File: src/rtl/slow_clk_monitor.sv
// slow_clk_monitor
//   Brings a slow, asynchronous clock-like waveform into the clk_in domain.
//   Synchronises it, emits single-cycle rise/fall pulses, measures the
//   edge-to-edge interval in clk_in cycles and flags a source that has stopped
//   toggling.
//
// Ports
//   clk_in        in   1      fast system clock, all logic on posedge
//   rst_n         in   1      asynchronous active-low reset
//   sig_in        in   1      slow asynchronous waveform to monitor
//   rise_pulse    out  1      1-cycle pulse per synchronised rising edge
//   fall_pulse    out  1      1-cycle pulse per synchronised falling edge
//   half_period   out  CNT_W  last measured edge-to-edge interval, in cycles
//   period_valid  out  1      1-cycle pulse when half_period updates
//   stalled       out  1      high while no edge has arrived for TIMEOUT cycles
//   edge_count    out  16     edges detected since reset, wraps
module slow_clk_monitor #(
    parameter int unsigned CNT_W   = 28,
    parameter int unsigned TIMEOUT = 250000000
) (
    input  logic             clk_in,
    input  logic             rst_n,
    input  logic             sig_in,
    output logic             rise_pulse,
    output logic             fall_pulse,
    output logic [CNT_W-1:0] half_period,
    output logic             period_valid,
    output logic             stalled,
    output logic [15:0]      edge_count
);

    localparam int unsigned EC_W = 16;

    localparam logic [CNT_W-1:0] TIMEOUT_C    = CNT_W'(TIMEOUT);
    localparam logic [CNT_W-1:0] TIMEOUT_M1_C = CNT_W'(TIMEOUT - 1);
    localparam logic [CNT_W-1:0] ONE_C        = CNT_W'(1);

    typedef enum logic [1:0] {
        WAIT_EDGE = 2'd0,
        MEASURE   = 2'd1,
        STALL     = 2'd2
    } state_e;

    state_e state_q, state_d;

    // s1/s2 form the metastability chain; s3 is the edge-history register
    logic s1_q, s1_d;
    logic s2_q, s2_d;
    logic s3_q, s3_d;

    logic [CNT_W-1:0] cnt_q, cnt_d;
    logic [CNT_W-1:0] half_period_q, half_period_d;
    logic [EC_W-1:0]  edge_count_q, edge_count_d;
    logic             rise_pulse_q, rise_pulse_d;
    logic             fall_pulse_q, fall_pulse_d;
    logic             period_valid_q, period_valid_d;
    logic             stalled_q, stalled_d;

    logic edge_c;
    logic cnt_inc_c;

    assign edge_c = s2_q ^ s3_q;

    // Free-running interval count, saturating at TIMEOUT
    assign cnt_inc_c = (cnt_q < TIMEOUT_C);

    // Next-state and output logic
    always_comb begin
        state_d        = state_q;
        s1_d           = sig_in;
        s2_d           = s1_q;
        s3_d           = s2_q;
        cnt_d          = cnt_inc_c ? (cnt_q + ONE_C) : TIMEOUT_C;
        half_period_d  = half_period_q;
        period_valid_d = 1'b0;
        rise_pulse_d   = s2_q & ~s3_q;
        fall_pulse_d   = ~s2_q & s3_q;
        edge_count_d   = edge_c ? (edge_count_q + EC_W'(1)) : edge_count_q;

        unique case (state_q)
            WAIT_EDGE: begin
                // First edge only establishes a reference point
                if (edge_c) begin
                    state_d = MEASURE;
                    cnt_d   = '0;
                end
            end
            MEASURE: begin
                if (edge_c) begin
                    cnt_d          = '0;
                    half_period_d  = cnt_q + ONE_C;
                    period_valid_d = 1'b1;
                end else if (cnt_q >= TIMEOUT_M1_C) begin
                    state_d = STALL;
                    cnt_d   = TIMEOUT_C;
                end
            end
            STALL: begin
                cnt_d = TIMEOUT_C;
                // Interval across a stall is unbounded, so it is not reported
                if (edge_c) begin
                    state_d = MEASURE;
                    cnt_d   = '0;
                end
            end
            default: begin
                state_d = WAIT_EDGE;
                cnt_d   = '0;
            end
        endcase

        stalled_d = (state_d == STALL);
    end

    // State and datapath registers
    always_ff @(posedge clk_in or negedge rst_n) begin
        if (!rst_n) begin
            state_q        <= WAIT_EDGE;
            s1_q           <= 1'b0;
            s2_q           <= 1'b0;
            s3_q           <= 1'b0;
            cnt_q          <= '0;
            half_period_q  <= '0;
            edge_count_q   <= '0;
            rise_pulse_q   <= 1'b0;
            fall_pulse_q   <= 1'b0;
            period_valid_q <= 1'b0;
            stalled_q      <= 1'b0;
        end else begin
            state_q        <= state_d;
            s1_q           <= s1_d;
            s2_q           <= s2_d;
            s3_q           <= s3_d;
            cnt_q          <= cnt_d;
            half_period_q  <= half_period_d;
            edge_count_q   <= edge_count_d;
            rise_pulse_q   <= rise_pulse_d;
            fall_pulse_q   <= fall_pulse_d;
            period_valid_q <= period_valid_d;
            stalled_q      <= stalled_d;
        end
    end

    assign rise_pulse   = rise_pulse_q;
    assign fall_pulse   = fall_pulse_q;
    assign half_period  = half_period_q;
    assign period_valid = period_valid_q;
    assign stalled      = stalled_q;
    assign edge_count   = edge_count_q;

endmodule

File: config.mk
export PLATFORM = asap7
export DESIGN_NAME = slow_clk_monitor
export DESIGN_NICKNAME = d
export VERILOG_FILES = /design/src/rtl/slow_clk_monitor.sv
export SDC_FILE = /design/constraint.sdc
export NUM_CORES = 1
export LEC_CHECK = 0
export ABC_AREA = 0
export BUFFER_PORTS_ARGS = -buffer_cell BUFx2_ASAP7_75t_R
export CAP_MARGIN = 20
export CORE_MARGIN = 1
export CORE_UTILIZATION = 45
export CORNER = TC
export DETAILED_ROUTE_END_ITERATION = 8
export GPL_ROUTABILITY_DRIVEN = 0
export GPL_TIMING_DRIVEN = 0
export PLACE_DENSITY = 0.78
export SLEW_MARGIN = 5
export SYNTH_ARGS = -nofsm -noshare
export SYNTH_HDL_FRONTEND = slang
export SYNTH_SLANG_ARGS = --single-unit
File: constraint.sdc
# times in ps, capacitances in fF
create_clock -name clk_in -period 320 [get_ports clk_in]
set_input_delay 0 -clock clk_in [delete_from_list [all_inputs] [get_ports clk_in]]
set_output_delay 0 -clock clk_in [all_outputs]
set_load 5 [all_outputs]
### Yosys cells after proc, flatten, opt, wreduce, memory -nomap -nowiden

Cells that the tools add are included.

| operators by class | value |
|---|---|
| add/subtract/negate cells | 2 |
| order comparisons | 2 |
| equality and inequality tests | 3 |
| mux-type cells | 12 |
| bitwise logic cells | 5 |
| reductions and logical operators | 3 |

Operators by type and width:

| cell | count |
|---|---|
| 28-bit two-way mux | 5 |
| 28-bit one-hot mux with 3 select lines | 1 |
| 28-bit by 1-bit adder with 28-bit output, second input constant | 1 |
| 28-bit >= comparator, second input constant | 1 |
| 28-bit < comparator, second input constant | 1 |
| 16-bit by 1-bit adder with 16-bit output, second input constant | 1 |
| 2-bit two-way mux | 3 |
| 2-bit equality test, second input constant | 2 |
| 2-bit one-hot mux with 2 select lines | 1 |
| 1-bit bitwise AND | 2 |
| 2-bit by 1-bit equality test with 1-bit output, second input constant | 1 |
| 2-bit zero test | 1 |
| 1-bit two-way mux | 2 |
| 1-bit inverter | 2 |
| 2-bit AND reduction | 1 |
| 2-bit OR reduction | 1 |
| 1-bit bitwise XOR | 1 |

| storage, ports and cells | value |
|---|---|
| register bits after elaboration | 81 |
| input bits | 3 |
| output and inout bits | 48 |
| logic and storage cells | 38 |

### Logic depth before layout (Yosys ltp)

Gate-level depths: netlist of run 1.

| depth | value |
|---|---|
| depth after elaboration | 5 |
| gate-level depth with buffers | 7 |
| mapped depth without buffers | 5 |

### Worst setup path before layout of run 1

OpenSTA, ideal clock, no wires.

| timing path | value |
|---|---|
| path type | reg-to-reg |
| start | reg s3_q |
| end | reg edge_count_q[15], in the netlist edge_count[15] |
| setup time | 28.0 ps |
| arrival time | 299.4 ps |
| required time | 292.0 ps |
| path slack | -7.5 ps |
| cell stages (with the launch flop) | 7 |
| path buffers | 1 |
| clock period less this slack | 327.5 ps |
| cells stage by stage | DFFASRHQNx1 > XNOR2x1 > OR5x1 > BUFx3 > OR4x1 > OR5x1 > XNOR2x1 |

| between the ends | value |
|---|---|
| word-level cells in the longest chain between the ends | 1 |

Ends and longest elaborated chain:

| what | RTL line | text |
|---|---|---|
| from (decl) | 49 | `logic s3_q, s3_d;` |
| from (signal assigned) | 121 | `s3_q <= 1'b0;` |
| from (signal assigned) | 133 | `s3_q <= s3_d;` |
| 1-bit bitwise XOR | 62 | `assign edge_c = s2_q ^ s3_q;` |
| to (signal assigned) | 136 | `edge_count_q <= edge_count_d;` |
| to (decl) | 53 | `logic [EC_W-1:0] edge_count_q, edge_count_d;` |

No other way between the ends.
A chain may end at the register's enable or synchronous reset.

### Worst setup path after layout of run 1

| timing path | value |
|---|---|
| start | reg cnt_q[0] |
| end | reg cnt_q[20] |

| between the ends | value |
|---|---|
| word-level cells in the longest chain between the ends | 5 |
| elaborated cells on any way between the ends | 8 |
| classes of those cells | add/sub: 1; order compare: 2; mux: 5 |

Ends and longest elaborated chain:

| what | RTL line | text |
|---|---|---|
| from (decl) | 51 | `logic [CNT_W-1:0] cnt_q, cnt_d;` |
| from (signal assigned) | 134 | `cnt_q <= cnt_d;` |
| 28-bit by 1-bit adder with 28-bit output or 28-bit < comparator (tied branches) | 73, 65 |  |
| 28-bit two-way mux | 73 | `cnt_d = cnt_inc_c ? (cnt_q + ONE_C) : TIMEOUT_C;` |
| 28-bit two-way mux | 93 | `end else if (cnt_q >= TIMEOUT_M1_C) begin` |
| 28-bit two-way mux | 89 | `if (edge_c) begin` |
| 28-bit one-hot mux with 3 select lines * | 80 | `unique case (state_q)` |
| net cnt_d[20] | 51 |  |

The timed path passes the listed nets; every way through them passes the cells marked *.

==> key figures, run 1 <==
Outcome
  – Status: finished with violations
  – Failing checks: setup timing

STA
  – Slew HR: 51.92%
  – Slew of the pin with the lowest slew margin: 153.9 ps
  – Tcrit/Tclk final: 100.7%
  – Max Freq: 3103 MHz
  – Setup_tns: -5.097 ps
  – Worst setup margin: -2.252 ps
  – Worst hold slack: 9.494 ps
  – Final count of hold timing violations: 0
  – Skew final: 4.480 ps
  – RSZ-0062 raised after global routing: yes
  – Final setup fails: 4
  – Pins over their slew limit: 0
  – Min Tclk post-route: 322.3 ps

Die
  – Core area: 123.1 sq um
  – Die Y: 13.17 um
  – # IOs: 51
  – Chip width: 13.17 um
  – Die ar.: 173.6 sq um
  – Initial core utilization: 45.63%
  – Row Count: 41

Finish
  – Most frequent cells in the layout: 80 x DFFASRHQNx1, 80 x TIEHIx1, 68 x BUFx2
  – Area grow syn2layout: 24.47%
  – Area of the multi-input gates: 22.39 sq um
  – Final cell count without fillers: 616
  – Layout Nets: 532
  – Share of cells above drive strength 1: 41.01%
  – Final standard cell area without fillers: 69.94 sq um
  – # fillers: 661
  – N_diodes: 0
  – FF+latch area: 30.33 sq um

Setup path
  – R2r startpoint: cnt_q[0]
  – Reg2reg end: cnt_q[20]
  – Worst setup SP type: register
  – WP data required: 367 ps
  – Arr. time, crit path: 369 ps
  – R2R cell count: 6
  – Crit Path Category: register to register
  – Reg2Reg Setup Slack: -2 ps
  – CP max FO: 6
  – Worst setup EP type: register
  – Crit path to: cnt_q[20]
  – Worst Setup SP: cnt_q[0]

Clocking
  – CTS Buf Count: 9
  – CTS H-tree depth: 3
  – CTS tree: built
  – Clock latency on the worst-skew pair: 65 ps
  – Clock Tree Buf Depth: 2
  – Root buf cell: BUFx4
  – Clock sink count: 80
  – Worst-path clk slew: 25 ps

Detailed routing
  – Number of detailed-route iterations in the first pass: 4
  – Vias: 3600
  – Post-route ant nets: 0
  – Routed Wire Length: 984 um
  – Vias/cell: 5.844
  – Iter 0 DRT Violations: 61
  – Drt drc: 0
  – Avg WL per Cell: 1.597 um

Yosys
  – Mapped Area: 56.19 sq um
  – #FFs+latches synth: 80
  – Synth cell types: 26
  – Mapped Avg Cell Area: 0.1544 sq um
  – Synth Warn #: 1
  – Gate Count Post-Synth: 364
  – Seq/Total Area, Yosys: 53.97%

Pwr
  – Static leakage: 56.67 nW
  – Gate power share: 25.0%
  – Sw Ratio: 36.31%
  – Post-layout power: 0.5494 mW
  – Sequential share of power: 40.4%
  – Worst IR drop on VDD: 5164 uV
  – Net Sw Power: 0.1995 mW
  – Cell Int Power: 0.3498 mW
  – Pwr/cell area: 7855 mW/mm^2
  – Clock network power share: 34.6%

GRT
  – Routing usage on M2: 15.80%
  – Grt ovf: 0
  – GRT Util Overall: 7.293%
  – First-pass GRT wire length: 1645 um
  – M4 GRT Util: 2.930%
  – Vias in the first global route: 3502
  – Busiest grt layer: M2
  – GR Util M3: 14.85%
  – Pin count of the biggest net entering global routing: 47

Place
  – Number of port buffers: 50
  – DPL Wire Length: 715.8 um
  – Post-DP Area: 66.13 sq um
  – Dpl cells: 576

Flow run
  – Max-cap violations: 0

Min path
  – HP Class: primary input to async pin
## per-stage QoR
step                util (%)  worst slack (ps)
floorplan                  -            -4.164
finish                 56.80            -2.252
global route           56.80            -7.827
CTS                    56.44            -3.386
detailed placement     53.71            -20.58
global placement       53.34            -21.49
## area by class of cell
cell class | count | share of cell area, %
Buffer | 11 | 1.272
Inverter | 58 | 3.627
Clock buffer | 12 | 2.064
Timing Repair Buffer | 76 | 8.776
Clock inverter | 4 | 0.4586
Multi-Input combinational cell | 213 | 32.02
Sequential cell | 80 | 43.36
Tap cell | 82 | 3.419
Tie cell | 80 | 5.003
## logic make-up (layout without fill, tap and decap cells)
kind of cell    after synthesis  in the layout  share of synthesized area, %
other cells                   1             80                       0.07784
compound gates               65             65                         11.70
simple gates                116            116                         18.92
buf+inv                      70            161                         6.124
flops                        80             80                         53.97
xor+xnor                     32             32                         9.211
## flip-flops by register name, summed over array words and instances (netlist names)
signal and flops:
stalled 1, edge_count 16, fall_pulse 1, s3_q 1
cnt_q 28, state_q 1, s2_q 1, period_valid 1
rise_pulse 1, s1_q 1, half_period 28
## worst max-delay path: stages, from the launching register on
cell and delay [ps]:
DFFASRHQNx1 80, OR5x1 59, OR3x2 45, BUFx3 23
OR4x1 37, XOR2x2 37, AND2x2 20
## what timing repair did
item / in CTS / in global routing
gates resized for setup: 3 / 0
setup buffers: 10 / 5
endpoints found under the hold margin: 35 / 1
cloned: 0 / 0
hold buffers: 9 / 1
endpoints found under the setup margin: 30 / 23
pin swaps: 10 / 4
## cell usage after synthesis (all sizes together)
master	number	area [sq um]
AND2	52	4.549
AND4	2	0.2041
AO31	1	0.2333
NAND2	4	0.3499
OR5	6	0.6998
OR3	18	1.575
OAI21	9	1.050
OR2	10	0.8748
OA211	1	0.1166
NOR2	7	0.6124
AND3	2	0.1750
XOR2	15	2.406
XNOR2	17	2.770
BUF	12	0.9040
INV	58	2.537
TIEHI	1	0.04374
AOI21	1	0.1166
AO21	30	2.624
OA22	1	0.1458
NOR3	1	0.1604
OA21	21	2.143
DFFASRHQN	80	30.33
OR4	14	1.429
AOI22	1	0.1458
## layer usage
| layer | vias to the layer above | wire length (um) |
|---|---|---|
| M1 | 1410 | - |
| M2 | 2015 | 378 |
| M3 | 146 | 503 |
| M4 | 29 | 76 |
| M5 | 0 | 25 |
| M6 | 0 | 0 |
| M7 | - | 0 |
## power by group through the flow
stage / clock, mW / sequential (mW) / combinational (mW)
2_1_floorplan: 0 / 0.226 / 0.100
3_3_place_gp: 0 / 0.227 / 0.131
3_5_place_dp: 0 / 0.228 / 0.134
4_1_cts: 0.193 / 0.222 / 0.137
5_1_grt: 0.203 / 0.223 / 0.145
6_report: 0.190 / 0.222 / 0.137
## worst min path at each step
stage                     startpoint        endpoint  slack, ps  cells past startpoint
after detailed placement      sig_in            s1_q          7                      1
after CTS                     sig_in            s1_q        0.8                      5
final                          rst_n      rise_pulse          9                      6
after floorplan                rst_n        cnt_q[0]        -21                      0
after global placement        sig_in            s1_q          7                      1
after global routing           rst_n  edge_count[15]          9                      6
No activity file was read; power rests on OpenSTA's default activity.
==> run 2: changes to the inputs <==
Settings changed: CORE_ASPECT_RATIO set to 1.2.
==> run 2 against run 1 <==
The flow now finishes without violations. Routed wire length decreased by 1.2%. Cell count rose by 0.97%. First-iteration DRC count increased by 1.6%. Power decreased by 1.6%. Cell area is essentially flat. Die area is 0.10% higher. Critical path type unchanged. Count of clock-buffer cells in the layout shrank 2. Maximum frequency is 2.6% higher. Combinational power about the same. Sequential share of layout area barely moved. Non-clock buffer count shrank 2. Flip-flop and latch count is the same.
==> key figures, run 2 (synthesis results as in run 1) <==
Outcome
  – Status: finished, final reports clean (was finished with violations)

Detailed routing
  – Iter 0 DRT Violations: 62 (was 61)
  – Vias: 3607 (was 3600)
  – Avg WL per Cell: 1.563 um (was 1.597 um)
  – Routed Wire Length: 972 um (was 984 um)
  – Post-route ant nets: 0 (unchanged)
  – Vias/cell: 5.799 (was 5.844)
  – Drt drc: 0 (unchanged)
  – Number of detailed-route iterations in the first pass: 3 (was 4)

Pwr
  – Static leakage: 55.97 nW (was 56.67 nW)
  – Post-layout power: 0.5404 mW (was 0.5494 mW)
  – Worst IR drop on VDD: 3955 uV (was 5164 uV)
  – Pwr/cell area: 7731 mW/mm^2 (was 7855 mW/mm^2)

Clocking
  – CTS Buf Count: 9 (unchanged)
  – Worst-path clk slew: 27 ps (was 25 ps)
  – Clock Tree Buf Depth: 2 (unchanged)
  – CTS H-tree depth: 3 (unchanged)
  – Root buf cell: BUFx4 (unchanged)
  – CTS tree: built (unchanged)
  – Clock latency on the worst-skew pair: 65 ps (about the same)
  – Clock sink count: 80 (unchanged)

Die
  – Chip width: 12.20 um (was 13.17 um)
  – Die Y: 14.24 um (was 13.17 um)
  – # IOs: 51 (unchanged)
  – Initial core utilization: 45.56% (was 45.63%)
  – Die ar.: 173.7 sq um (was 173.6 sq um)
  – Row Count: 45 (was 41)
  – Core area: 123.3 sq um (was 123.1 sq um)

Finish
  – N_diodes: 0 (unchanged)
  – Final cell count without fillers: 622 (was 616)
  – Share of cells above drive strength 1: 40.79% (was 41.01%)
  – Most frequent cells in the layout: 80 x DFFASRHQNx1, 80 x TIEHIx1, 69 x BUFx2 (was 80 x DFFASRHQNx1, 80 x TIEHIx1, 68 x BUFx2)
  – Area grow syn2layout: 24.39% (was 24.47%)
  – Layout Nets: 530 (was 532)
  – Final standard cell area without fillers: 69.90 sq um (was 69.94 sq um)

Place
  – DPL Wire Length: 714.1 um (was 715.8 um)
  – Post-DP Area: 66.37 sq um (was 66.13 sq um)
  – Number of port buffers: 50 (unchanged)
  – Dpl cells: 584 (was 576)

Min path
  – HP Class: primary input to async pin (unchanged)

Setup path
  – Reg2Reg Setup Slack: 6 ps (was -2 ps)
  – WP data required: 369 ps (was 367 ps)
  – Worst path cell trace: BUFx3 > OR5x1 > OR3x1 > OR4x1 > XOR2x2 > OA21x2 (was OR5x1 > OR3x2 > BUFx3 > OR4x1 > XOR2x2 > AND2x2)
  – CP Buf/Inv Count: 1 (unchanged)
  – CP max-delay cell: DFFASRHQNx1 (unchanged)
  – CP max stage delay: 68 ps (was 80 ps)
  – Crit Path Category: register to register (unchanged)
  – CP max FO: 5 (was 6)
  – Worst setup EP type: register (unchanged)
  – Cell family contributing the most delay on the critical path: simple AND/OR/NAND/NOR gates (unchanged)
  – Arr. time, crit path: 363 ps (was 369 ps)
  – Worst setup SP type: register (unchanged)

STA
  – Slew HR: 50.12% (was 51.92%)
  – RSZ-0062 raised after global routing: no (was yes)
  – Slew of the pin with the lowest slew margin: 159.6 ps (was 153.9 ps)
  – Final setup fails: 0 (was 4)
  – Min Tclk post-route: 314.0 ps (was 322.3 ps)
  – Worst hold slack: 11.65 ps (was 9.494 ps)
  – Tcrit/Tclk final: 98.12% (was 100.7%)
  – Pins over their slew limit: 0 (unchanged)
  – Final count of hold timing violations: 0 (unchanged)
  – Max Freq: 3185 MHz (was 3103 MHz)
  – Skew final: 4.562 ps (was 4.480 ps)

GRT
  – First-pass GRT wire length: 1610 um (was 1645 um)
  – Pin count of the biggest net entering global routing: 46 (was 47)
  – Vias in the first global route: 3404 (was 3502)
  – GRT Util Overall: 7.305% (was 7.293%)
  – Grt ovf: 0 (unchanged)

Flow run
  – Max-cap violations: 0 (unchanged)
[run 2: per-layer routing]
metal,wire (um),vias up,GRT usage (%)
M1,-,1407,-
M2,354,1986,15.67
M3,492,183,14.87
M4,93,31,2.518
M5,32,0,2.792
M6,0,0,0
M7,0,-,0
[run 2: path summary, 6_finish.rpt]
path | endpoint | startpoint | depth (start not counted)
max | cnt_q[27] | cnt_q[17] | 6
min in group clk_in | s1_q | sig_in | 6
min | s2_q | rst_n | 6
min reg2reg | s2_q | s1_q | 1
max reg2reg | cnt_q[27] | cnt_q[17] | 6
max in group asynchronous | cnt_q[6] | rst_n | 5
[run 2: power by group]
| part | internal, mW | total, mW | leakage (nW) | switching [mW] |
|---|---|---|---|---|
| Combinational | 0.0575 | 0.140 | 42.2 | 0.0828 |
| Sequential | 0.207 | 0.221 | 11.8 | 0.0143 |
| Clock | 0.0705 | 0.179 | 1.93 | 0.108 |
[run 2: area by class of cell]
| class | instances | area (sq um) |
|---|---|---|
| multi-input cells | 213 | 22.39 |
| clock inverters | 6 | 0.5249 |
| flip-flops and latches | 80 | 30.33 |
| inverters | 58 | 2.537 |
| well taps | 90 | 2.624 |
| tie cells | 80 | 3.499 |
| fillers | 633 | 53.45 |
| clock buffers | 10 | 1.094 |
| repair buffers | 73 | 5.934 |
| plain buffers | 12 | 0.9623 |
[run 2: timing repair]
action | in CTS | in global routing
hold buffers | 10 | 0
gates resized for setup | 2 | 1
pin swaps | 5 | 8
endpoints found under the setup margin | 32 | 11
setup buffers | 8 | 4
endpoints found under the hold margin | 36 | 0
[run 2: per-stage QoR]
step | util, % | setup TNS, ps | worst slack (ps)
after CTS | 56.36 | 0 | 1.782
after global routing | 56.67 | 0 | 0.007161
final | 56.67 | 0 | 6.025
after global placement | 53.44 | -265.5 | -21.34
after detailed placement | 53.81 | -328.5 | -22.57
after floorplan | - | -4.164 | -4.164
[run 2: worst min-delay path, stage by stage]
cell	delay [ps]
BUFx2	13
BUFx2	16
BUFx2	16
BUFx3	16
BUFx2	20
BUFx24	29
==> run 3: changes to the inputs <==
==> constraint.sdc (replaced) <==
# times in ps, capacitances in fF
create_clock -name clk_in -period 320 [get_ports clk_in]
set_input_delay 16 -clock clk_in [delete_from_list [all_inputs] [get_ports clk_in]]
set_output_delay 16 -clock clk_in [all_outputs]
set_load 5 [all_outputs]
==> run 3 against run 2 <==
Sequential power is essentially flat. Via count down 0.36%. Combinational power barely moved. Clock skew is essentially flat. Largest cell class unchanged. Largest power group unchanged.
==> key figures, run 3 (synthesis results as in run 1) <==
STA
  – Worst hold slack: 9.959 ps (was 11.65 ps)
  – Min Tclk post-route: 314.5 ps (was 314.0 ps)
  – Tcrit/Tclk final: 98.29% (was 98.12%)
  – Setup_tns: 0 ps (unchanged)
  – Final setup fails: 0 (unchanged)
  – Slew of the pin with the lowest slew margin: 160.1 ps (was 159.6 ps)
  – Final count of hold timing violations: 0 (unchanged)
  – Max Freq: 3179 MHz (was 3185 MHz)
  – Slew HR: 49.95% (was 50.12%)
  – RSZ-0062 raised after global routing: no (unchanged)
  – Skew final: 4.564 ps (was 4.562 ps)
  – Pins over their slew limit: 0 (unchanged)

Detailed routing
  – Avg WL per Cell: 1.566 um (was 1.563 um)
  – Vias: 3594 (was 3607)
  – Number of detailed-route iterations in the first pass: 3 (unchanged)
  – Iter 0 DRT Violations: 68 (was 62)
  – Post-route ant nets: 0 (unchanged)
  – Routed Wire Length: 971 um (was 972 um)
  – Drt drc: 0 (unchanged)
  – Vias/cell: 5.797 (was 5.799)

Finish
  – Area grow syn2layout: 24.13% (was 24.39%)
  – Most frequent cells in the layout: 80 x DFFASRHQNx1, 80 x TIEHIx1, 67 x BUFx2 (was 80 x DFFASRHQNx1, 80 x TIEHIx1, 69 x BUFx2)
  – N_diodes: 0 (unchanged)
  – Share of cells above drive strength 1: 40.57% (was 40.79%)
  – Layout Nets: 528 (was 530)
  – # fillers: 633 (unchanged)

Clocking
  – CTS tree: built (unchanged)
  – Clock sink count: 80 (unchanged)
  – Worst-path clk slew: 27 ps (about the same)
  – CTS H-tree depth: 3 (unchanged)
  – Clock latency on the worst-skew pair: 65 ps (about the same)
  – Root buf cell: BUFx4 (unchanged)
  – Clock Tree Buf Depth: 2 (unchanged)
  – CTS Buf Count: 9 (unchanged)

Setup path
  – Crit Path Category: register to register (unchanged)
  – Reg2reg end: cnt_q[27] (unchanged)
  – Worst setup SP type: register (unchanged)
  – Arr. time, crit path: 364 ps (was 363 ps)
  – R2R cell count: 6 (unchanged)
  – R2r startpoint: cnt_q[17] (unchanged)
  – CP max FO: 5 (unchanged)
  – Reg2Reg Setup Slack: 5 ps (was 6 ps)
  – Worst setup EP type: register (unchanged)
  – WP data required: 369 ps (about the same)

Die
  – Row Count: 45 (unchanged)
  – Core area: 123.3 sq um (unchanged)
  – Chip width: 12.20 um (unchanged)
  – # IOs: 51 (unchanged)
  – Die ar.: 173.7 sq um (unchanged)
  – Die Y: 14.24 um (unchanged)
  – Initial core utilization: 45.56% (unchanged)

Pwr
  – Worst IR drop on VDD: 3954 uV (was 3955 uV)
  – Static leakage: 55.83 nW (was 55.97 nW)
  – Pwr/cell area: 7740 mW/mm^2 (was 7731 mW/mm^2)

Place
  – DPL Wire Length: 714.1 um (unchanged)
  – Number of port buffers: 50 (unchanged)

GRT
  – Pin count of the biggest net entering global routing: 46 (unchanged)
  – Grt ovf: 0 (unchanged)
  – GRT Util Overall: 7.292% (was 7.305%)
  – Vias in the first global route: 3398 (was 3404)
  – First-pass GRT wire length: 1607 um (was 1610 um)

Min path
  – HP Class: primary input to async pin (unchanged)

Flow run
  – Max-cap violations: 0 (unchanged)

Outcome
  – Status: finished, final reports clean (unchanged)
[run 3: power breakdown]
part / internal, mW / switching (mW) / leakage, nW
registers: 0.207 / 0.0143 / 11.8
logic: 0.0572 / 0.0826 / 42.1
clock network: 0.0705 / 0.108 / 1.93
[run 3: per-stage QoR]
stage	utilization, %	setup WS (ps)	total power [mW]	area, sq um	cells
floorplan	-	-4.164	0.3262	59.65	443
global placement	53.44	-21.34	0.3581	65.92	583
detailed placement	53.81	-22.57	0.3619	66.37	584
CTS	56.24	1.782	0.5412	69.37	616
global route	56.55	0.007161	0.5608	69.75	620
finish	56.55	5.470	0.5399	69.75	620
[run 3: routing by layer]
layer | wire [um] | vias up | track usage (%)
M3 | 493 | 178 | 14.85
M5 | 33 | 0 | 2.792
M4 | 91 | 34 | 2.518
M6 | 0 | 0 | 0
M2 | 352 | 1979 | 15.63
M7 | 0 | - | 0
M1 | - | 1403 | -
[run 3: final cells by class]
| class | count | area (sq um) | share of cell area (%) |
|---|---|---|---|
| repair buffers | 71 | 5.788 | 8.298 |
| inverters | 58 | 2.537 | 3.637 |
| well taps | 90 | 2.624 | 3.763 |
| flip-flops and latches | 80 | 30.33 | 43.48 |
| plain buffers | 12 | 0.9623 | 1.380 |
| clock buffers | 10 | 1.094 | 1.568 |
| multi-input cells | 213 | 22.39 | 32.11 |
| clock inverters | 6 | 0.5249 | 0.7525 |
| tie cells | 80 | 3.499 | 5.017 |
[run 3: worst max-delay path, cell delays in order, from the launching register on]
cell and delay (ps):
DFFASRHQNx1 68, BUFx3 26, OR5x1 62, OR3x1 43, OR4x1 42, XOR2x2 36
OA21x2 21
[run 3: timing repair]
action | in CTS | in global routing
pin swaps | 5 | 8
setup endpoints to repair | 32 | 11
hold buffers | 8 | 0
gates resized for setup | 2 | 1
setup buffers | 8 | 4
hold endpoints to repair | 36 | 0
[run 3: worst max-delay path by stage]
stage	startpoint	to	slack, ps	cells after the start
6_report	cnt_q[17]	cnt_q[27]	5	6
5_1_grt	cnt_q[17]	cnt_q[27]	0.007	6
4_1_cts	s3_q	edge_count[15]	2	6
3_5_place_dp	cnt_q[0]	cnt_q[23]	-23	6
3_3_place_gp	cnt_q[0]	cnt_q[23]	-21	6
2_1_floorplan	s3_q	edge_count[15]	-4	6
